[config.mk]
export PLATFORM = ihp-sg13g2
export DESIGN_NAME = decompressor
export DESIGN_NICKNAME = d
export VERILOG_FILES = /design/src/rtl/flitzip_pkg.sv /design/src/rtl/decompressor_delta_unpack.sv /design/src/rtl/decompressor.sv
export SDC_FILE = /design/constraint.sdc
export NUM_CORES = 1
export LEC_CHECK = 0
export ABC_AREA = 1
export BUFFER_PORTS_ARGS = -buffer_cell sg13g2_buf_2
export CAP_MARGIN = 40
export CORE_MARGIN = 35
export CORE_UTILIZATION = 60
export DETAILED_ROUTE_END_ITERATION = 16
export HOLD_SLACK_MARGIN = 0.02
export PLACE_DENSITY_LB_ADDON = 0.12
export SLEW_MARGIN = 0
export SYNTH_ARGS = -nofsm -noshare
export SYNTH_HDL_FRONTEND = slang
export SYNTH_SLANG_ARGS = --single-unit
[constraint.sdc]
create_clock -name clk -period 4.8 [get_ports clk]
set_input_delay 0.96 -clock clk [delete_from_list [all_inputs] [get_ports clk]]
set_output_delay 0.96 -clock clk [all_outputs]
set_load 0.005 [all_outputs]
[src/rtl/flitzip_pkg.sv]
// flitzip_pkg: constants and types shared by the flit compressor and decompressor.
//   CHUNK_SIZE / NCHUNK : chunk width and chunks per flit
//   DWC_W / HDR         : delta-width code width and compressed header width
//   MAX_LEGAL_CODE      : largest dw_code whose deltas still fit the link word
package flitzip_pkg;

  localparam int INPUT_WIDTH      = 128;
  localparam int OUTPUT_WIDTH     = 128;
  localparam int CHUNK_SIZE       = 8;
  localparam int CHUNKS_PER_CYCLE = 4;
  localparam int NCHUNK           = OUTPUT_WIDTH / CHUNK_SIZE;
  localparam int DWC_W            = $clog2(CHUNK_SIZE);
  localparam int HDR              = CHUNK_SIZE + DWC_W;
  // Widest delta for which HDR + NCHUNK*DW still fits, capped at the chunk width.
  localparam int MAX_DW           = ((INPUT_WIDTH - HDR) / NCHUNK > CHUNK_SIZE) ?
                                    CHUNK_SIZE : (INPUT_WIDTH - HDR) / NCHUNK;
  localparam int MAX_LEGAL_CODE   = MAX_DW - 1;

  typedef enum logic [1:0] {
    IDLE   = 2'd0,
    DECODE = 2'd1,
    DONE   = 2'd2
  } state_e;

endpackage

[src/rtl/decompressor_delta_unpack.sv]
// delta_unpack: combinational reconstruction of CPC chunks from the low end of
// the (already shifted) delta payload.
//   payload : remaining deltas, next delta at bit 0
//   dw      : delta width in bits (1..CHUNK_SIZE)
//   base    : base value added to every sign-extended delta
//   chunks  : CPC reconstructed chunks, chunk 0 at the LSBs
module delta_unpack
  import flitzip_pkg::*;
#(
  parameter int PAYLOAD_W = flitzip_pkg::INPUT_WIDTH - flitzip_pkg::HDR,
  parameter int CS        = flitzip_pkg::CHUNK_SIZE,
  parameter int CPC       = flitzip_pkg::CHUNKS_PER_CYCLE,
  parameter int DW_W      = flitzip_pkg::DWC_W + 1
) (
  input  logic [PAYLOAD_W-1:0] payload,
  input  logic [DW_W-1:0]      dw,
  input  logic [CS-1:0]        base,
  output logic [CPC*CS-1:0]    chunks
);

  logic [PAYLOAD_W-1:0] field_s;
  logic [CS-1:0]        raw_s;
  logic [CS-1:0]        mask_s;
  logic                 sign_s;
  logic [CS-1:0]        sext_s;

  // Extract each delta, sign-extend it to the chunk width and add the base (wrapping).
  always_comb begin
    chunks  = '0;
    field_s = '0;
    raw_s   = '0;
    mask_s  = '0;
    sign_s  = 1'b0;
    sext_s  = '0;
    for (int i = 0; i < CPC; i++) begin
      field_s = payload >> (i * int'(dw));
      raw_s   = field_s[CS-1:0];
      // Ones in the low dw bits; dw == CS shifts everything out and gives all ones.
      mask_s  = ~({CS{1'b1}} << dw);
      // Sign bit sits at the top of the mask.
      sign_s  = |(raw_s & (mask_s ^ (mask_s >> 1)));
      if (sign_s) begin
        sext_s = raw_s | ~mask_s;
      end else begin
        sext_s = raw_s & mask_s;
      end
      chunks[i*CS +: CS] = base + sext_s;
    end
  end

endmodule

[src/rtl/decompressor.sv]
// decompressor: rebuilds a flit from a base-delta compressed word at the NoC
// ejection port. Raw flits bypass the decode loop; illegal delta-width codes
// produce a zero flit flagged with out_err.
//   in_valid/in_ready/in_is_comp/in_data : compressed word or raw flit input
//   out_valid/out_ready/out_data/out_err : reconstructed flit output
//   busy                                 : high whenever the FSM is not IDLE
module decompressor
  import flitzip_pkg::*;
#(
  parameter int INPUT_WIDTH      = flitzip_pkg::INPUT_WIDTH,
  parameter int OUTPUT_WIDTH     = flitzip_pkg::OUTPUT_WIDTH,
  parameter int CHUNK_SIZE       = flitzip_pkg::CHUNK_SIZE,
  parameter int CHUNKS_PER_CYCLE = flitzip_pkg::CHUNKS_PER_CYCLE
) (
  input  logic                    clk,
  input  logic                    rst_n,
  input  logic                    in_valid,
  output logic                    in_ready,
  input  logic                    in_is_comp,
  input  logic [INPUT_WIDTH-1:0]  in_data,
  output logic                    out_valid,
  input  logic                    out_ready,
  output logic [OUTPUT_WIDTH-1:0] out_data,
  output logic                    out_err,
  output logic                    busy
);

  localparam int NCH       = OUTPUT_WIDTH / CHUNK_SIZE;
  localparam int CODE_W    = $clog2(CHUNK_SIZE);
  localparam int HDR_W     = CHUNK_SIZE + CODE_W;
  localparam int PAY_W     = INPUT_WIDTH - HDR_W;
  localparam int NSTEP     = NCH / CHUNKS_PER_CYCLE;
  localparam int CNT_W     = (NSTEP > 1) ? $clog2(NSTEP) : 1;
  localparam int FIT_DW    = (INPUT_WIDTH - HDR_W) / NCH;
  localparam int MAX_CODE  = ((FIT_DW > CHUNK_SIZE) ? CHUNK_SIZE : FIT_DW) - 1;

  state_e                  state_q,     state_d;
  logic [CNT_W-1:0]        cnt_q,       cnt_d;
  logic [CHUNK_SIZE-1:0]   base_q,      base_d;
  logic [CODE_W:0]         dw_q,        dw_d;
  logic [PAY_W-1:0]        payload_q,   payload_d;
  logic [OUTPUT_WIDTH-1:0] out_data_q,  out_data_d;
  logic                    out_valid_q, out_valid_d;
  logic                    out_err_q,   out_err_d;

  logic [CODE_W-1:0]                      code_s;
  logic                                   code_legal_s;
  logic [CHUNKS_PER_CYCLE*CHUNK_SIZE-1:0] chunks_s;

  assign code_s       = in_data[HDR_W-1:CHUNK_SIZE];
  assign code_legal_s = (int'(code_s) <= MAX_CODE);

  delta_unpack #(
    .PAYLOAD_W (PAY_W),
    .CS        (CHUNK_SIZE),
    .CPC       (CHUNKS_PER_CYCLE),
    .DW_W      (CODE_W + 1)
  ) u_unpack (
    .payload (payload_q),
    .dw      (dw_q),
    .base    (base_q),
    .chunks  (chunks_s)
  );

  // Next-state, datapath and output computation for the IDLE/DECODE/DONE FSM.
  always_comb begin
    state_d     = state_q;
    cnt_d       = cnt_q;
    base_d      = base_q;
    dw_d        = dw_q;
    payload_d   = payload_q;
    out_data_d  = out_data_q;
    out_valid_d = out_valid_q;
    out_err_d   = out_err_q;
    case (state_q)
      IDLE: begin
        if (in_valid) begin
          if (!in_is_comp) begin
            out_data_d  = in_data[OUTPUT_WIDTH-1:0];
            out_err_d   = 1'b0;
            out_valid_d = 1'b1;
            state_d     = DONE;
          end else if (code_legal_s) begin
            base_d     = in_data[CHUNK_SIZE-1:0];
            dw_d       = {1'b0, code_s} + {{CODE_W{1'b0}}, 1'b1};
            payload_d  = in_data[INPUT_WIDTH-1:HDR_W];
            cnt_d      = '0;
            out_data_d = '0;
            state_d    = DECODE;
          end else begin
            out_data_d  = '0;
            out_err_d   = 1'b1;
            out_valid_d = 1'b1;
            state_d     = DONE;
          end
        end else begin
          state_d = IDLE;
        end
      end
      DECODE: begin
        for (int j = 0; j < CHUNKS_PER_CYCLE; j++) begin
          out_data_d[(int'(cnt_q) * CHUNKS_PER_CYCLE + j) * CHUNK_SIZE +: CHUNK_SIZE] =
            chunks_s[j*CHUNK_SIZE +: CHUNK_SIZE];
        end
        // Drop the deltas just consumed so the next group starts at bit 0.
        payload_d = payload_q >> (int'(dw_q) * CHUNKS_PER_CYCLE);
        cnt_d     = cnt_q + {{(CNT_W-1){1'b0}}, 1'b1};
        if (cnt_q == CNT_W'(NSTEP - 1)) begin
          out_valid_d = 1'b1;
          state_d     = DONE;
        end else begin
          state_d = DECODE;
        end
      end
      DONE: begin
        if (out_ready) begin
          out_valid_d = 1'b0;
          out_err_d   = 1'b0;
          state_d     = IDLE;
        end else begin
          state_d = DONE;
        end
      end
      default: begin
        out_valid_d = 1'b0;
        out_err_d   = 1'b0;
        state_d     = IDLE;
      end
    endcase
  end

  // State, datapath and output registers; async reset discards any in-flight flit.
  always_ff @(posedge clk or negedge rst_n) begin
    if (!rst_n) begin
      state_q     <= IDLE;
      cnt_q       <= '0;
      base_q      <= '0;
      dw_q        <= '0;
      payload_q   <= '0;
      out_data_q  <= '0;
      out_valid_q <= 1'b0;
      out_err_q   <= 1'b0;
    end else begin
      state_q     <= state_d;
      cnt_q       <= cnt_d;
      base_q      <= base_d;
      dw_q        <= dw_d;
      payload_q   <= payload_d;
      out_data_q  <= out_data_d;
      out_valid_q <= out_valid_d;
      out_err_q   <= out_err_d;
    end
  end

  assign in_ready  = (state_q == IDLE);
  assign busy      = (state_q != IDLE);
  assign out_valid = out_valid_q;
  assign out_data  = out_data_q;
  assign out_err   = out_err_q;

endmodule

[ihp-sg13g2_excerpts/config.mk]
# Excerpt of ihp-sg13g2/config.mk
# The design's config.mk overrides what is set with ?=.
export DONT_USE_CELLS += \
sg13g2_lgcp_1 \
sg13g2_sighold \
sg13g2_slgcp_1 \
sg13g2_dfrbp_2
export CORE_MARGIN ?= 17.5
export PLACE_DENSITY ?= 0.65
export MIN_ROUTING_LAYER    ?= Metal2
export MAX_ROUTING_LAYER    ?= Metal5
[ihp-sg13g2_excerpts/tech.lef]
# Excerpt of ihp-sg13g2/lef/sg13g2_tech.lef
LAYER Metal2
  TYPE ROUTING ;
  DIRECTION VERTICAL ;
  PITCH 0.48 ;
  WIDTH 0.20 ;
END Metal2
LAYER Metal3
  TYPE ROUTING ;
  DIRECTION HORIZONTAL ;
  PITCH 0.42 ;
  WIDTH 0.20 ;
END Metal3
LAYER Metal4
  TYPE ROUTING ;
  DIRECTION VERTICAL ;
  PITCH 0.48 ;
  WIDTH 0.20 ;
END Metal4
LAYER Metal5
  TYPE ROUTING ;
  DIRECTION HORIZONTAL ;
  PITCH 0.42 ;
  WIDTH 0.20 ;
END Metal5
# Excerpt of ihp-sg13g2/lef/sg13g2_stdcell.lef
SITE CoreSite
  CLASS CORE ;
  SIZE 0.48 BY 3.78 ;
END CoreSite
[ihp-sg13g2_excerpts/setRC.tcl]
# Excerpt of ihp-sg13g2/setRC.tcl
# Resistance in kohm and capacitance in pF, per um of wire. Final timing uses extracted values instead.
set_layer_rc -layer Metal2 -resistance 2.53519E-03 -capacitance 1.69121E-04
set_layer_rc -layer Metal3 -resistance 1.54329E-03 -capacitance 1.82832E-04
set_layer_rc -layer Metal4 -resistance 6.31424E-04 -capacitance 1.66454E-04
set_layer_rc -layer Metal5 -resistance 6.84051E-04 -capacitance 8.57431E-05
set_wire_rc -signal -resistance 2.07259E-03 -capacitance 1.73072E-04
set_wire_rc -clock -resistance 2.48603E-03 -capacitance 1.44812E-04
[ihp-sg13g2_excerpts/cells.lib]
/* An excerpt, not the whole library; the values are those that the flow read. It holds, for a
   selection of cell families, the type with the most instances after synthesis of the first run.
   Some cells of the worst setup path after synthesis of the first run are included. Some of that
   path's arcs have their delay table, with only the index points near the path's slews and loads.
   Other cells, attributes and tables are omitted. */
/* ihp-sg13g2/lib/sg13g2_stdcell_typ_1p20V_25C.lib */
library (sg13g2_stdcell_typ_1p20V_25C) {
  delay_model : table_lookup;
  capacitive_load_unit (1,pf);
  leakage_power_unit : "1pW";
  time_unit : "1ns";
  voltage_unit : "1V";
  nom_temperature : 25;
  nom_voltage : 1.2;
  operating_conditions (sg13g2_stdcell_typ_1p20V_25C) {
    process : 1;
    temperature : 25;
    voltage : 1.2;
  }
  lu_table_template (TIMING_DELAY_7x7ds1) {
    variable_1 : input_net_transition;
    variable_2 : total_output_net_capacitance;
  }
  cell (sg13g2_a21oi_2) {
    area : 14.5152;
    pin (Y) {
      direction : "output";
      function : "!((A1*A2)+B1)";
      max_capacitance : 0.6;
      timing () {
        related_pin : "A2";
        timing_sense : negative_unate;
        timing_type : combinational;
        cell_rise (TIMING_DELAY_7x7ds1) {
          index_1 ("0.0186, 0.0966");
          index_2 ("0.001, 0.0468, 0.078");
          values ( \
            "0.0509954, 0.185723, 0.276053", \
            "0.0785486, 0.218856, 0.309313" \
          );
        }
      }
    }
    pin (A1) {
      direction : "input";
      capacitance : 0.00581304;
    }
    pin (A2) {
      direction : "input";
      capacitance : 0.00608028;
    }
    pin (B1) {
      direction : "input";
      capacitance : 0.00564011;
    }
  }
  cell (sg13g2_buf_16) {
    area : 45.36;
    pin (X) {
      direction : "output";
      function : "A";
      max_capacitance : 4.8;
      timing () {
        related_pin : "A";
        timing_sense : positive_unate;
        timing_type : combinational;
        cell_rise (TIMING_DELAY_7x7ds1) {
          index_1 ("0.0186, 0.0966, 0.174");
          index_2 ("0.001, 0.3744");
          values ( \
            "0.0559696, 0.129942", \
            "0.09361, 0.168776", \
            "0.118026, 0.195208" \
          );
        }
      }
    }
    pin (A) {
      direction : "input";
      capacitance : 0.0170499;
    }
  }
  cell (sg13g2_dfrbpq_1) {
    area : 48.9888;
    pin (Q) {
      direction : "output";
      function : "IQ";
      max_capacitance : 0.3;
      timing () {
        related_pin : "CLK";
        timing_sense : non_unate;
        timing_type : rising_edge;
        cell_rise (TIMING_DELAY_7x7ds1) {
          index_1 ("0.0186, 0.0966, 0.174");
          index_2 ("0.001, 0.0234");
          values ( \
            "0.156312, 0.221556", \
            "0.193883, 0.259702", \
            "0.219552, 0.28525" \
          );
        }
      }
    }
    pin (CLK) {
      direction : "input";
      capacitance : 0.00276968;
    }
    pin (D) {
      direction : "input";
      capacitance : 0.00141962;
    }
    pin (RESET_B) {
      direction : "input";
      capacitance : 0.00508666;
    }
    ff (IQ,IQN) {
      clear : "RESET_B'";
      clocked_on : "CLK";
      next_state : "D";
    }
  }
  cell (sg13g2_nand2_1) {
    area : 7.2576;
    cell_leakage_power : 81.2456;
    pin (Y) {
      direction : "output";
      function : "!(A*B)";
      max_capacitance : 0.3;
    }
    pin (A) {
      direction : "input";
      capacitance : 0.00288593;
    }
    pin (B) {
      direction : "input";
      capacitance : 0.00297812;
    }
  }
  cell (sg13g2_nand3_1) {
    area : 9.072;
    pin (Y) {
      direction : "output";
      function : "!(A*B*C)";
      max_capacitance : 0.3;
      timing () {
        related_pin : "B";
        timing_sense : negative_unate;
        timing_type : combinational;
        cell_rise (TIMING_DELAY_7x7ds1) {
          index_1 ("0.0186, 0.0966");
          index_2 ("0.001, 0.0234");
          values ( \
            "0.0295372, 0.0930953", \
            "0.057047, 0.136423" \
          );
        }
      }
    }
    pin (A) {
      direction : "input";
      capacitance : 0.00287977;
    }
    pin (B) {
      direction : "input";
      capacitance : 0.00300949;
    }
    pin (C) {
      direction : "input";
      capacitance : 0.00297917;
    }
  }
  cell (sg13g2_nor2_1) {
    area : 7.2576;
    cell_leakage_power : 82.9235;
    pin (Y) {
      direction : "output";
      function : "!(A+B)";
      max_capacitance : 0.3;
    }
    pin (A) {
      direction : "input";
      capacitance : 0.00304068;
    }
    pin (B) {
      direction : "input";
      capacitance : 0.00291906;
    }
  }
  cell (sg13g2_o21ai_1) {
    area : 9.072;
    cell_leakage_power : 126.64;
    pin (Y) {
      direction : "output";
      function : "!((A1+A2)*B1)";
      max_capacitance : 0.3;
    }
    pin (A1) {
      direction : "input";
      capacitance : 0.00337155;
    }
    pin (A2) {
      direction : "input";
      capacitance : 0.0033406;
    }
    pin (B1) {
      direction : "input";
      capacitance : 0.00320963;
    }
  }
}
== After elaboration in Yosys (flattened, before gate mapping) ==
Index checks and enable logic that the tools add are counted.

* Bits in latches: 0
* Bits in read-only memories: 0
* Bits of input ports: 133
* RAM bits: 0
* Output and inout bits: 132
* Register bits: 263
* Memories kept: 0
* Word-level logic and storage cells: 107

* Mux-type cells: 34
* Equal/unequal tests: 9
* Multiply operators: 1
* Bitwise operators: 16
* $add $sub $neg: 13
* Shift-type cells: 13
* Reductions and logical operators: 12
* Divide/modulo/power cells: 0
* $lt $le $gt $ge: 1

{| class="wikitable"
|+ Operator list
! kind !! number
|-
| bitwise mux 128 bit || 4
|-
| variable shift 8 x 33 -> 128 bit, first input constant || 4
|-
| variable part select 8 x 33 -> 128 bit || 4
|-
| 2-to-1 mux 117 bit || 3
|-
| 2-to-1 mux 128 bit || 2
|-
| one-hot mux 128 bit (2 select lines) || 1
|-
| one-hot mux 117 bit (2 select lines) || 1
|-
| >> shifter 117 x 32 -> 8 bit || 1
|-
| >> shifter 117 x 4 -> 8 bit || 1
|-
| >> shifter 117 x 5 -> 8 bit || 1
|-
| >> shifter 117 x 6 -> 117 bit || 1
|-
| negator 8 -> 33 bit || 3
|-
| AND 8 bit || 8
|-
| negator 7 -> 33 bit || 1
|-
| adder 8 bit || 4
|-
| 2-to-1 mux 8 bit || 4
|-
| bitwise OR 8 bit || 4
|-
| OR reduction 8 bit || 4
|-
| 2-to-1 mux 2 bit || 8
|-
| inverter 8 bit || 2
|-
| AND reduction 4 bit || 4
|-
| adder 4 x 2 -> 5 bit, second input constant || 2
|-
| left shift 8 x 4 -> 8 bit, first input constant || 1
|-
| bitwise XOR 8 x 7 -> 8 bit || 1
|-
| 18 further kinds || 30
|}

== Logic depth before layout (Yosys ltp) ==
Gate-level depths: netlist of the first run.

* Depth in word-level cells: 13
* Gate-level depth with buffers: 31
* Gate-level depth less buffers: 27

== Cells and area by module ==
A second synthesis of the first run with hierarchy kept.

* Cells, all modules: 3534
* Area total of the unflattened synthesis: 43246.8 um2

{| class="wikitable"
|+ Modules (own cells, without submodules)
! module !! area an instance (um2) !! sequential area each (um2) !! instances !! cells each
|-
| decompressor || 33602.1 || 12884.1 || 1 || 2486
|-
| delta_unpack || 9644.6 || 0.0 || 1 || 1048
|}

== Worst setup path before layout of the first run ==
Ideal clock, no wire load.

* Path kind: register -> register
* Start: reg dw_q[2]
* End: reg out_data_q[31] (netlist: out_data[31])
* Buffers on the path: 5
* Slack: 2.586 ns
* Arrival time: 2.093 ns
* Required time: 4.680 ns
* Stages on the path, launching flop included: 27
* Period minus slack after synthesis: 2.214 ns
* Library setup time: 0.120 ns
* Cells stage by stage: dfrbpq_1 > buf_16 > nand2_2 > buf_8 > nand3_1 > nand2_1 > buf_8 > buf_8 > buf_8 > nand2_1 > a21oi_1 > o21ai_1 > nand3_1 > nand2_1 > nor2b_1 > nand2_2 > nand2_2 > nand3_1 > a21oi_2 > nand2_2 > nand3_1 > nand2_2 > nand2_2 > nand3_1 > and2_1 > nand2_2 > nand2_2

* Word-level cells in the longest chain between the ends: 13
* Elaborated cells between the ends (all ways): 41
* Those cells by class: 4 x add/sub; 1 x mul; 8 x shift; 9 x mux; 15 x bitwise; 4 x reduce/logical

{| class="wikitable"
|+ RTL lines
! element !! line !! RTL
|-
| start, declared || decompressor.sv:40 || <nowiki>logic [CODE_W:0] dw_q, dw_d;</nowiki>
|-
| start signal, assigned || decompressor.sv:147 || <nowiki>dw_q <= dw_d;</nowiki>
|-
| parallel branches: the longest is 11 deep, another holds adder 8 bit || -- ||
|-
| bitwise mux 128 bit (*) || decompressor.sv:102 || <nowiki>out_data_d[(int'(cnt_q) * CHUNKS_PER_CYCLE + j) * CHUNK_SIZE +: CHUNK_SIZE] =</nowiki>
|-
| one-hot mux 128 bit (2 select lines) (*) || decompressor.sv:75 || <nowiki>case (state_q)</nowiki>
|-
| end signal, assigned || decompressor.sv:149 || <nowiki>out_data_q <= out_data_d;</nowiki>
|-
| end, declared || decompressor.sv:42 || <nowiki>logic [OUTPUT_WIDTH-1:0] out_data_q, out_data_d;</nowiki>
|}

Every way passes the cells marked *.
A chain may end at the register's enable or synchronous reset.

== Worst setup path after layout of the first run ==
* Start: reg dw_q[0]
* End: reg out_data_q[94] (netlist: out_data[94])

Same word-level chain as after synthesis.

== The excerpt's cells in the synthesized netlist of the first run ==
{| class="wikitable"
|+ Cells by type
! cell type !! number !! area of all instances (um2)
|-
| nand2_1 || 820 || 5951.2
|-
| o21ai_1 || 390 || 3538.1
|-
| nor2_1 || 266 || 1930.5
|-
| dfrbpq_1 || 263 || 12884.1
|-
| nand3_1 || 128 || 1161.2
|-
| buf_16 || 4 || 181.4
|-
| a21oi_2 || 4 || 58.1
|-
| other types (28) || 1365 || 13041.1
|-
| total || 3240 || 38745.7
|}

== Worst setup path after synthesis of the first run, arc by arc ==
Ideal clock, no wire load.

* Path kind: register -> register
* Clock arrival at the launching flip-flop: 0.0000 ns

{| class="wikitable"
|+ Arc by arc
! cell type !! pins !! edges !! input slew (ns) !! fanout !! load capacitance (pF) !! arc delay (ns) !! output arrival (ns)
|-
| dfrbpq_1 || CLK to Q || rise to rise || 0.0000 || 1 || 0.0173 || 0.1948 || 0.1948
|-
| buf_16 || A to X || rise to rise || 0.0798 || 8 || 0.0492 || 0.0952 || 0.2900
|-
| nand2_2 || B to Y || rise to fall || 0.0288 || 3 || 0.0223 || 0.0838 || 0.3738
|-
| buf_8 || A to X || fall to fall || 0.0781 || 10 || 0.0300 || 0.1017 || 0.4755
|-
| nand3_1 || B to Y || fall to rise || 0.0286 || 1 || 0.0029 || 0.0387 || 0.5142
|-
| nand2_1 || A to Y || rise to fall || 0.0335 || 1 || 0.0084 || 0.0668 || 0.5810
|-
| buf_8 || A to X || fall to fall || 0.0614 || 4 || 0.0232 || 0.0914 || 0.6724
|-
| buf_8 || A to X || fall to fall || 0.0257 || 10 || 0.0341 || 0.0781 || 0.7505
|-
| buf_8 || A to X || fall to fall || 0.0285 || 10 || 0.0284 || 0.0774 || 0.8279
|-
| nand2_1 || B to Y || fall to rise || 0.0265 || 1 || 0.0031 || 0.0352 || 0.8631
|-
| a21oi_1 || A2 to Y || rise to fall || 0.0286 || 1 || 0.0033 || 0.0571 || 0.9202
|-
| o21ai_1 || A1 to Y || fall to rise || 0.0417 || 1 || 0.0029 || 0.0888 || 1.0090
|-
| [3 not listed] || -- || -- || -- || -- || -- || -- || --
|-
| nand2_2 || B to Y || rise to fall || 0.0947 || 3 || 0.0134 || 0.0872 || 1.3560
|-
| nand2_2 || A to Y || fall to rise || 0.0612 || 2 || 0.0059 || 0.0391 || 1.3951
|-
| nand3_1 || A to Y || rise to fall || 0.0305 || 2 || 0.0082 || 0.0924 || 1.4875
|-
| a21oi_2 || A2 to Y || fall to rise || 0.0954 || 2 || 0.0109 || 0.1084 || 1.5959
|-
| nand2_2 || A to Y || rise to fall || 0.0780 || 2 || 0.0059 || 0.0561 || 1.6520
|-
| nand3_1 || A to Y || fall to rise || 0.0409 || 2 || 0.0084 || 0.0553 || 1.7073
|-
| nand2_2 || A to Y || rise to fall || 0.0683 || 2 || 0.0106 || 0.0648 || 1.7721
|-
| nand2_2 || A to Y || fall to rise || 0.0517 || 2 || 0.0058 || 0.0364 || 1.8085
|-
| nand3_1 || A to Y || rise to fall || 0.0386 || 3 || 0.0083 || 0.0958 || 1.9043
|-
| and2_1 || B to X || fall to fall || 0.0943 || 2 || 0.0110 || 0.1220 || 2.0263
|-
| nand2_2 || A to Y || fall to rise || 0.0458 || 1 || 0.0057 || 0.0345 || 2.0608
|-
| nand2_2 || A to Y || rise to fall || 0.0328 || 1 || 0.0014 || 0.0325 || 2.0934
|}

* Arrival time: 2.0934 ns
* Required time: 4.6797 ns
* Slack: 2.5863 ns

==> results of run 1 <==
[worst min-delay path by stage]
stage / cells past startpoint / slack, ns / to
after floorplan: 2 / 0.28 / out_data[120]
after global placement: 2 / 0.28 / out_data[36]
after detailed placement: 2 / 0.28 / out_err
after CTS: 2 / 0.29 / out_data[70]
after global routing: 2 / 0.31 / out_data[41]
final: 2 / 0.29 / out_data[70]
[placed cells by master, fill, tap and decap left out, types with 2 or more instances in the layout]
cell	Yosys	final
buf_2	12	264
nand2_1	820	820
and3_1	15	15
nand3b_1	2	2
a22oi_1	166	166
buf_8	24	9
xnor2_1	31	31
nand4_1	7	7
nor3_1	32	32
xor2_1	18	18
a21o_1	45	45
buf_1	202	378
a21oi_2	4	4
nand3_1	128	128
nor2b_2	2	2
inv_1	234	235
inv_4	3	3
o21ai_1	390	390
nand2_2	51	51
nor2b_1	82	82
nor2_2	6	6
mux2_1	16	16
and2_1	30	30
nand2b_1	80	80
a221oi_1	55	55
nor2_1	266	266
inv_8	3	3
dfrbpq_1	263	263
inv_2	2	2
a21oi_1	220	220
nor4_1	2	2
buf_16	4	40
[synthesized netlist by cell type, types with 23 or more instances]
cell	count
a21oi_1	220
a22oi_1	166
nor3_1	32
buf_4	23
a221oi_1	55
buf_8	24
inv_1	234
dfrbpq_1	263
nor2_1	266
nand3_1	128
nor2b_1	82
nand2_2	51
xnor2_1	31
nand2b_1	80
buf_1	202
o21ai_1	390
a21o_1	45
and2_1	30
nand2_1	820
[cell families (layout without fill, tap and decap cells)]
kind of cell | after synthesis | in the layout | share of synthesized area [%]
muxes | 16 | 16 | 0.749
DFF | 263 | 263 | 33.3
and+or+nand+nor | 1525 | 1525 | 31.1
buffers and inverters | 507 | 934 | 10.4
xor gates and xnor gates | 49 | 49 | 1.84
AOI/OAI and AO/OA | 880 | 880 | 22.6
[layout make-up]
cell class,instances,area (µm²)
clock buffer,49,2030
multi-input combinational,2470,21800
timing repair buffer,642,5140
sequential,263,12900
fill,3368,20100
inverter,242,1380
clock inverter,1,5.44
[sequential cells by signal, summed over array words and instances, names as in the netlist]
| signal | cells |
|---|---|
| dw_q | 4 |
| out_err | 1 |
| payload_q | 117 |
| state_q | 2 |
| out_data | 128 |
| base_q | 8 |
| out_valid | 1 |
| cnt_q | 2 |
[routing by layer]
layer	share of wire (%)	track usage, %	wire, µm
Metal5	1.3	0.426	1800
Metal2	41	36.2	55200
Metal3	45	25.9	60400
Metal4	13	2.04	17000
[critical path: cells and delay by family, from the launching register on]
family | cells | cell delay (ns)
xor+xnor | 1 | 0.22
buf+inv | 6 | 1.21
flops | 1 | 0.28
simple gates | 15 | 1.33
compound gates | 4 | 0.46
[per-stage QoR]
step	util [%]	instances	worst slack, ns	cell area, µm²
floorplan	-	3240	2.59	38800
global placement	65.1	3617	1.45	41200
detailed placement	65.1	3617	1.35	41200
CTS	68.3	3667	1.33	43300
global route	68.3	3667	0.943	43300
finish	68.3	3667	1.18	43300
==> metrics.md, run 1 <==
| Metric | Value |
|---|---|
| GPL Wtd Cong | `~0.65` |
| Synth Area per Inst | `12.0 µm²` |
| Post-route ant nets | `0` |
| Area leader, netlist | `dfrbpq_1` |
| Worst Setup Start Kind | `flip-flop` |
| Iter 0 DRT Violations | `a little under 3000` |
| Yosys warns | `1` |
| Inserted Diodes | `0` |
| WL per Instance | `36.7 µm` |
| Crit path arrival time | `3.81 ns` |
| CP peak stage delay | `0.28 ns` |
| DIE AREA | `between 100000 and 150000 µm²` |
| Clock-pin slew on the worst setup and hold paths | `~0.030 ns` |
| Pre-antenna DRT Iters | `5` |
| Site Rows | `between 60 and 70` |
| Critical path class | `flip-flop to flip-flop` |
| Final min period | `about 3.6 ns` |
| Reg2reg path depth | `26` |
| Hold Vio Cnt, Final | `0` |
| Total number of vias | `around 26000` |
| Clk Tree Root Cell | `buf_8` |
| Max-fanout violation count | `0` |
| Final WL | `134000 µm` |
| Post-Syn Nets | `3373` |
| Hold slack final | `0.294 ns` |
| Initial antenna violation count | `0` |
| Final #Nets | `~3800` |
| Netlist cell types | `35` |
| CTS Sinks | `263` |
| Reg-to-reg setup timing slack | `1.18 ns` |
| Clock buffer depth | `3` |
| Slew @ Worst Pin | `0.573 ns` |
| Total GRT Usage | `~16%` |
| Min-Delay Path Class | `flip-flop to flip-flop` |
| Total negative slack | `0 ns` |
| P&R area growth vs syn | `11.6%` |
| Crit end category | `flip-flop` |
| Critical-path top delay cell | `dfrbpq_1` |
| IO Pins | `265` |
| Worst-path fanout max | `8` |
| Total grt overflow | `0` |
| Drt via density | `7.13` |
| Core ar. | `63300 µm²` |
| Max_cap viols | `0` |
| DRC | `0` |
| Top cell type's share of synthesized area | `33.3%` |
| Status | `complete, no violations` |
| Global-route wire length before repair | `190000 µm` |
| Setup Buffers After CTS | `0` |
| Reg-to-reg critical path startpoint | `dw_q[0]` |
| Vias in the first global route | `about 24000` |
| CTS tree | `done` |
| Hold wc startpoint | `out_data[70]` |
| Htree depth | `3` |
| CTS Buf Count | `42` |
| Max_slew headroom | `77.2%` |
| Hold-fix buffers, CTS | `0` |
| Crit path from | `dw_q[0]` |
| Fin crit share | `between 70% and 80%` |
| Fin. max-slew vios | `0` |
| Critical Path Most Common Cell | `buf_1` |
| Post-cts resize count | `0` |
| Sequential fraction of the synthesis area | `33.3%` |
| Skew-Pair Late Insertion Delay | `approximately 0.32 ns` |
| Mapped Area | `38800 µm²` |
| Initial core utilization | `61.2%` |
| RSZ-0062 raised after global routing | `no` |
| DP HPWL | `114000 µm` |
| F_max | `between 0.2 and 0.3 GHz` |
| Top cells by area, synth | `dfrbpq_1 (33%), nand2_1 (15%), o21ai_1 (9.1%)` |
| PortBufs | `264` |
| Tapcells | `0` |
| Final setup vio count | `0` |
| Top FF cell, synth | `dfrbpq_1` |
| Clock Skews | `about 0.013 ns` |
| Post-synthesis register bit count | `263` |
| Required @ worst endpoint | `between 4 and 5 ns` |
| Critical path capture point | `out_data[94]` |
| Gate Count Post-Synth | `3240` |
| Critical R2R Capture | `out_data[94]` |
| Die height | `324 µm` |
| Pin count of the biggest net entering global routing | `9` |
| Layout cell share with drive strength beyond 1 | `10.5%` |
| Die X | `324 µm` |
Power of run 1 is left out: the tool's default activity adds up to more than one toggle a clock period on the data nets, which glitch-free logic cannot reach.
==> run 2, diff against run 1 <==
==> constraint.sdc (replaced) <==
create_clock -name clk -period 3.66 [get_ports clk]
set_input_delay 0.732 -clock clk [delete_from_list [all_inputs] [get_ports clk]]
set_output_delay 0.732 -clock clk [all_outputs]
set_load 0.005 [all_outputs]
==> run 2 against run 1 <==
  * Critical path depth fell by 3
  * Design area rose by 0.18%
  * Flip-flop and latch count did not move
  * Cell count rose by 0.30%
  * Via count rose by 1.2%
  * Clock skew fell by 0.00092 ns
  * Non-clock buffer count rose by 11
  * Largest cell class unchanged
  * Clock-buffer cell count did not move
==> metrics.md, run 2 (same netlist as run 1, synthesis figures left out) <==
| Metric | Value |
|---|---|
| Status | `complete, no violations` |
| Post-cts resize count | `0` |
| Final WL | `136000 µm` |
| Skew-Pair Late Insertion Delay | `0.32 ns` |
| CTS Sinks | `263` |
| Pin count of the biggest net entering global routing | `9` |
| Worst-path fanout max | `8` |
| Worst Hold Depth | `2` |
| Site Rows | `66` |
| Max FFs per register | `128` |
| Clock buffer depth | `3` |
| Final #Nets | `~3800` |
| CP peak stage delay | `between 0.3 and 0.4 ns` |
| IO Pins | `between 200 and 300` |
| Max_cap viols | `0` |
| Initial core utilization | `about 61%` |
| Worst Hold Endpoint | `out_data[56]` |
| Layout cell share with drive strength beyond 1 | `a little over a tenth` |
| Reg2reg path depth | `23` |
| Min-Delay Path Class | `flip-flop to flip-flop` |
| Critical-path top delay cell | `xor2_1` |
| Critical path class | `flip-flop to flip-flop` |
| Setup Buffers After CTS | `0` |
| Total number of vias | `~26000` |
| Worst Setup Start Kind | `flip-flop` |
| Max-fanout violation count | `0` |
| Hold Vio Cnt, Final | `0` |
| Fin. max-slew vios | `0` |
| Htree depth | `3` |
| Die X | `about 320 µm` |
| GPL Wtd Cong | `0.646` |
| Total grt overflow | `0` |
| Metal3 routed WL | `about 60000 µm` |
| Global-route wire length before repair | `~190000 µm` |
| Vias in the first global route | `around 25000` |
| Drt via density | `7.20` |
| CTS tree | `done` |
| Fin crit share | `between 90 and 100%` |
| DIE AREA | `105000 µm²` |
| WP buf/inv | `3` |
| Commonest non-fill, non-tap cell in the layout | `nand2_1` |
| Crit path arrival time | `3.51 ns` |
| Reg-to-reg setup timing slack | `0.34 ns` |
| PortBufs | `264` |
| Worst-path cell chain | `buf_1 > xor2_1 > buf_1 > buf_1 > nand2_1 > nand3_1 > nand3_1 > nand2_1 > nand2_1 > nand3_1 > nand2_1 > nand2_2 > nor2_2 > nand2_2 > nand2_2 > nand3_1 > a21oi_2 > nand2_2 > nand3_1 > nand2_2 > xor2_1 > a21oi_1 > o21ai_1` |
| P&R area growth vs syn | `11.9%` |
| Clock Skews | `0.0126 ns` |
| Post-route ant nets | `0` |
| Tapcells | `0` |
| DP HPWL | `between 100000 and 150000 µm` |
| Total GRT Usage | `16.1%` |
| RSZ-0062 raised after global routing | `no` |
| Hold-fix buffers, CTS | `0` |
| Most frequent cells in the layout | `nand2_1 (820), o21ai_1 (390), buf_1 (389), nor2_1 (266), buf_2 (264)` |
| Critical R2R Capture | `out_data[94]` |
| F_max | `0.301 GHz` |
| Crit end category | `flip-flop` |
| Metal4 WL | `17100 µm` |
| Reg-to-reg critical path startpoint | `dw_q[0]` |
| Core ar. | `63300 µm²` |
| Pre-antenna DRT Iters | `6` |
| Slew @ Worst Pin | `0.678 ns` |
| Final setup vio count | `0` |
| WL per Instance | `36.9 µm` |
| Clock-pin slew on the worst setup and hold paths | `0.03 ns` |
| Final min period | `3.32 ns` |
| Clk Tree Root Cell | `buf_8` |
| Total negative slack | `0 ns` |
| Max_slew headroom | `roughly 73%` |
| Die height | `324 µm` |
| DRC | `0` |
| Hold wc startpoint | `out_data[56]` |
| Required @ worst endpoint | `3.85 ns` |
| Iter 0 DRT Violations | `3032` |
| CP top delay family | `simple AND/OR/NAND/NOR gates` |
| CTS Buf Count | `42` |
| Inserted Diodes | `0` |
| Initial antenna violation count | `0` |
| WL Metal2 | `55400 µm` |
run 2: how the worst max path moves through the flow:
stage                   end     from  slack (ns)  cells after the start
6_report       out_data[94]  dw_q[0]        0.34                     23
5_1_grt        out_data[94]  dw_q[0]        0.13                     23
4_1_cts        out_data[94]  dw_q[0]        0.50                     23
3_5_place_dp   out_data[94]  dw_q[0]        0.51                     23
3_3_place_gp   out_data[94]  dw_q[0]        0.66                     23
2_1_floorplan  out_data[31]  dw_q[2]        1.45                     26
run 2: layout make-up:
cell class                 count  area [µm²]
clock buffer                  49        2030
clock inverter                 1        5.44
fill                        3364       20000
inverter                     242        1380
multi-input combinational   2470       21800
sequential                   263       12900
timing repair buffer         653        5220
run 2: worst min-delay path: cells and delay by family, from the launching register on:
family / cells / cell delay (ns)
AO/OA/AOI/OAI: 1 / 0.04
flip-flops: 1 / 0.18
AND/OR/NAND/NOR: 1 / 0.04
run 2: stage by stage:
step | cell area, µm² | util, % | hold WS, ns | setup slack (ns) | instances
2_1_floorplan | 38800 | - | 0.276 | 1.45 | 3240
3_3_place_gp | 41300 | 65.2 | 0.278 | 0.658 | 3628
3_5_place_dp | 41300 | 65.2 | 0.281 | 0.507 | 3628
4_1_cts | 43300 | 68.4 | 0.290 | 0.497 | 3678
5_1_grt | 43300 | 68.4 | 0.303 | 0.132 | 3678
6_report | 43300 | 68.4 | 0.289 | 0.339 | 3678
run 2: routing by layer:
| metal | vias up | global-route usage, % | part of all wire, % |
|---|---|---|---|
| Metal3 | 2234 | 26.8 | 45 |
| Metal2 | 12275 | 36.3 | 41 |
| Metal4 | 155 | 2.01 | 13 |
| Metal5 | - | 0.202 | 1.2 |
| Metal1 | 11814 | - | - |
Power of run 2 is left out for the same reason.
==> run 3, diff against run 2 <==
--- a/config.mk
+++ b/config.mk
@@ -6,13 +6,14 @@
 export NUM_CORES = 1
 export LEC_CHECK = 0
 export ABC_AREA = 1
-export BUFFER_PORTS_ARGS = -buffer_cell sg13g2_buf_2
 export CAP_MARGIN = 40
 export CORE_MARGIN = 35
 export CORE_UTILIZATION = 60
 export DETAILED_ROUTE_END_ITERATION = 16
+export DONT_BUFFER_PORTS = 1
 export HOLD_SLACK_MARGIN = 0.02
 export PLACE_DENSITY_LB_ADDON = 0.12
+export REMOVE_ABC_BUFFERS = 1
 export SLEW_MARGIN = 0
 export SYNTH_ARGS = -nofsm -noshare
 export SYNTH_HDL_FRONTEND = slang
==> run 3 against run 2 <==
  * Flip-flop and latch count unchanged
  * Worst setup slack worse by 0.13 ns
  * Routed wire length fell by 10%
  * Hold slack better by 0.015 ns
  * Non-clock buffer count is 310 lower
  * Largest cell class unchanged
==> metrics.md, run 3 (same netlist as run 1, synthesis figures left out) <==
| Metric | Value |
|---|---|
| Htree depth | `3` |
| Crit end category | `flip-flop` |
| Final min period | `about 3.4 ns` |
| Total GRT Usage | `14.4%` |
| Max_cap viols | `0` |
| Post-cts resize count | `0` |
| Core ar. | `around 63000 µm²` |
| RSZ-0062 raised after global routing | `no` |
| CP peak stage delay | `0.46 ns` |
| Final #Nets | `about 3500` |
| Reg-to-reg critical path startpoint | `dw_q[1]` |
| P&R area growth vs syn | `4.87%` |
| Critical-path top delay cell | `xor2_1` |
| Pin count of the biggest net entering global routing | `264` |
| CP top delay family | `simple AND/OR/NAND/NOR gates` |
| Critical R2R Capture | `out_data[124]` |
| CTS tree | `done` |
| WL per Instance | `36.2 µm` |
| Hold wc startpoint | `payload_q[115]` |
| Layout fillers | `3552` |
| Reg-to-reg setup timing slack | `approximately 0.21 ns` |
| DRC | `0` |
| Crit path arrival time | `3.64 ns` |
| Final WL | `122000 µm` |
| Worst-path fanout max | `8` |
| Global-route wire length before repair | `between 150000 and 200000 µm` |
| Total grt overflow | `0` |
| Hold-fix buffers, CTS | `0` |
| Status | `complete, no violations` |
| Most frequent cells in the layout | `nand2_1 (820), o21ai_1 (390), buf_1 (333), nor2_1 (266), dfrbpq_1 (263)` |
| Clock Skews | `0.0165 ns` |
| CTS Buf Count | `42` |
| Hold Vio Cnt, Final | `0` |
| WP buf/inv | `4` |
| Max FFs per register | `128` |
| Clock buffer depth | `3` |
| Hold slack final | `0.304 ns` |
| Pre-antenna DRT Iters | `5` |
| DP Worst Slack | `0.394 ns` |
| Worst path depth | `25` |
| Iter 0 DRT Violations | `2339` |
| CTS Sinks | `263` |
| Post-route ant nets | `0` |
| IO Pins | `265` |
| Skew-Pair Late Insertion Delay | `0.32 ns` |
| Layout cell share with drive strength beyond 1 | `3.89%` |
| Reg2reg path depth | `25` |
| Final setup vio count | `0` |
| Initial antenna violation count | `0` |
| PortBufs | `0` |
| Max-fanout violation count | `0` |
| Site Rows | `66` |
| DP HPWL | `99400 µm` |
| Drt via density | `7.19` |
| Commonest non-fill, non-tap cell in the layout | `nand2_1` |
| Tapcells | `0` |
| Required @ worst endpoint | `~3.9 ns` |
| Vias in the first global route | `22833` |
| Die height | `324 µm` |
| Worst Hold Depth | `2` |
| Clock-pin slew on the worst setup and hold paths | `around 0.030 ns` |
| Initial core utilization | `61.2%` |
| Clk Tree Root Cell | `buf_8` |
| Worst Hold Endpoint | `payload_q[115]` |
| Inserted Diodes | `0` |
| Setup WS post-layout | `0.212 ns` |
| Fin. max-slew vios | `0` |
| Die X | `roughly 320 µm` |
| DIE AREA | `105000 µm²` |
| F_max | `0.290 GHz` |
| Slew @ Worst Pin | `0.617 ns` |
| GPL Wtd Cong | `0.694` |
| Worst Setup Start Kind | `flip-flop` |
| Fin crit share | `94.2%` |
| Setup Buffers After CTS | `0` |
| Critical path class | `flip-flop to flip-flop` |
| Min-Delay Path Class | `flip-flop to flip-flop` |
| Total number of vias | `24213` |
| Max_slew headroom | `75.4%` |
==> run 3: changes by cell type in the layout (fill, tap and decap cells not counted), sizes merged <==
cell / delta
buf: -310
==> run 3: how the worst max path moves through the flow <==
| stage | from | endpoint | slack (ns) |
|---|---|---|---|
| final | dw_q[1] | out_data[124] | 0.21 |
| after global routing | dw_q[1] | out_data[124] | 0.04 |
| after CTS | dw_q[1] | out_data[124] | 0.36 |
| after detailed placement | dw_q[1] | out_data[124] | 0.39 |
| after global placement | dw_q[1] | out_data[94] | 0.53 |
| after floorplan | state_q[0] | payload_q[54] | -3.06 |
==> run 3: tightest hold or removal path: stages, from the launching register on <==
cell and delay (ns):
dfrbpq_1 0.18, nand2_1 0.04, o21ai_1 0.04
==> run 3: metal layers <==
metal / up-vias / wire [µm] / track usage [%]
Metal3: 1549 / 57600 / 24.9
Metal2: 11339 / 50100 / 31.0
Metal1: 11181 / - / -
Metal4: 144 / 12300 / 1.83
Metal5: - / 1740 / 0.455
==> run 3: area by class of cell <==
| cell class | count | area, µm² | share of cell area (%) |
|---|---|---|---|
| Sequential cell | 263 | 12900 | 31.7 |
| Clock buffer | 49 | 2030 | 4.99 |
| Inverter | 242 | 1380 | 3.38 |
| Multi-Input combinational cell | 2470 | 21800 | 53.7 |
| Timing Repair Buffer | 343 | 2510 | 6.18 |
| Clock inverter | 1 | 5.44 | 0.0134 |
==> run 3: per-stage QoR <==
step / TNS (ns) / utilization (%) / instances / instance area (µm²)
floorplan: -583.73 / - / 2975 / 36100
CTS: 0 / 64.2 / 3368 / 40600
detailed placement: 0 / 60.9 / 3318 / 38600
global route: 0 / 64.2 / 3368 / 40600
global placement: 0 / 60.9 / 3318 / 38600
finish: 0 / 64.2 / 3368 / 40600
Power of run 3 is left out for the same reason.
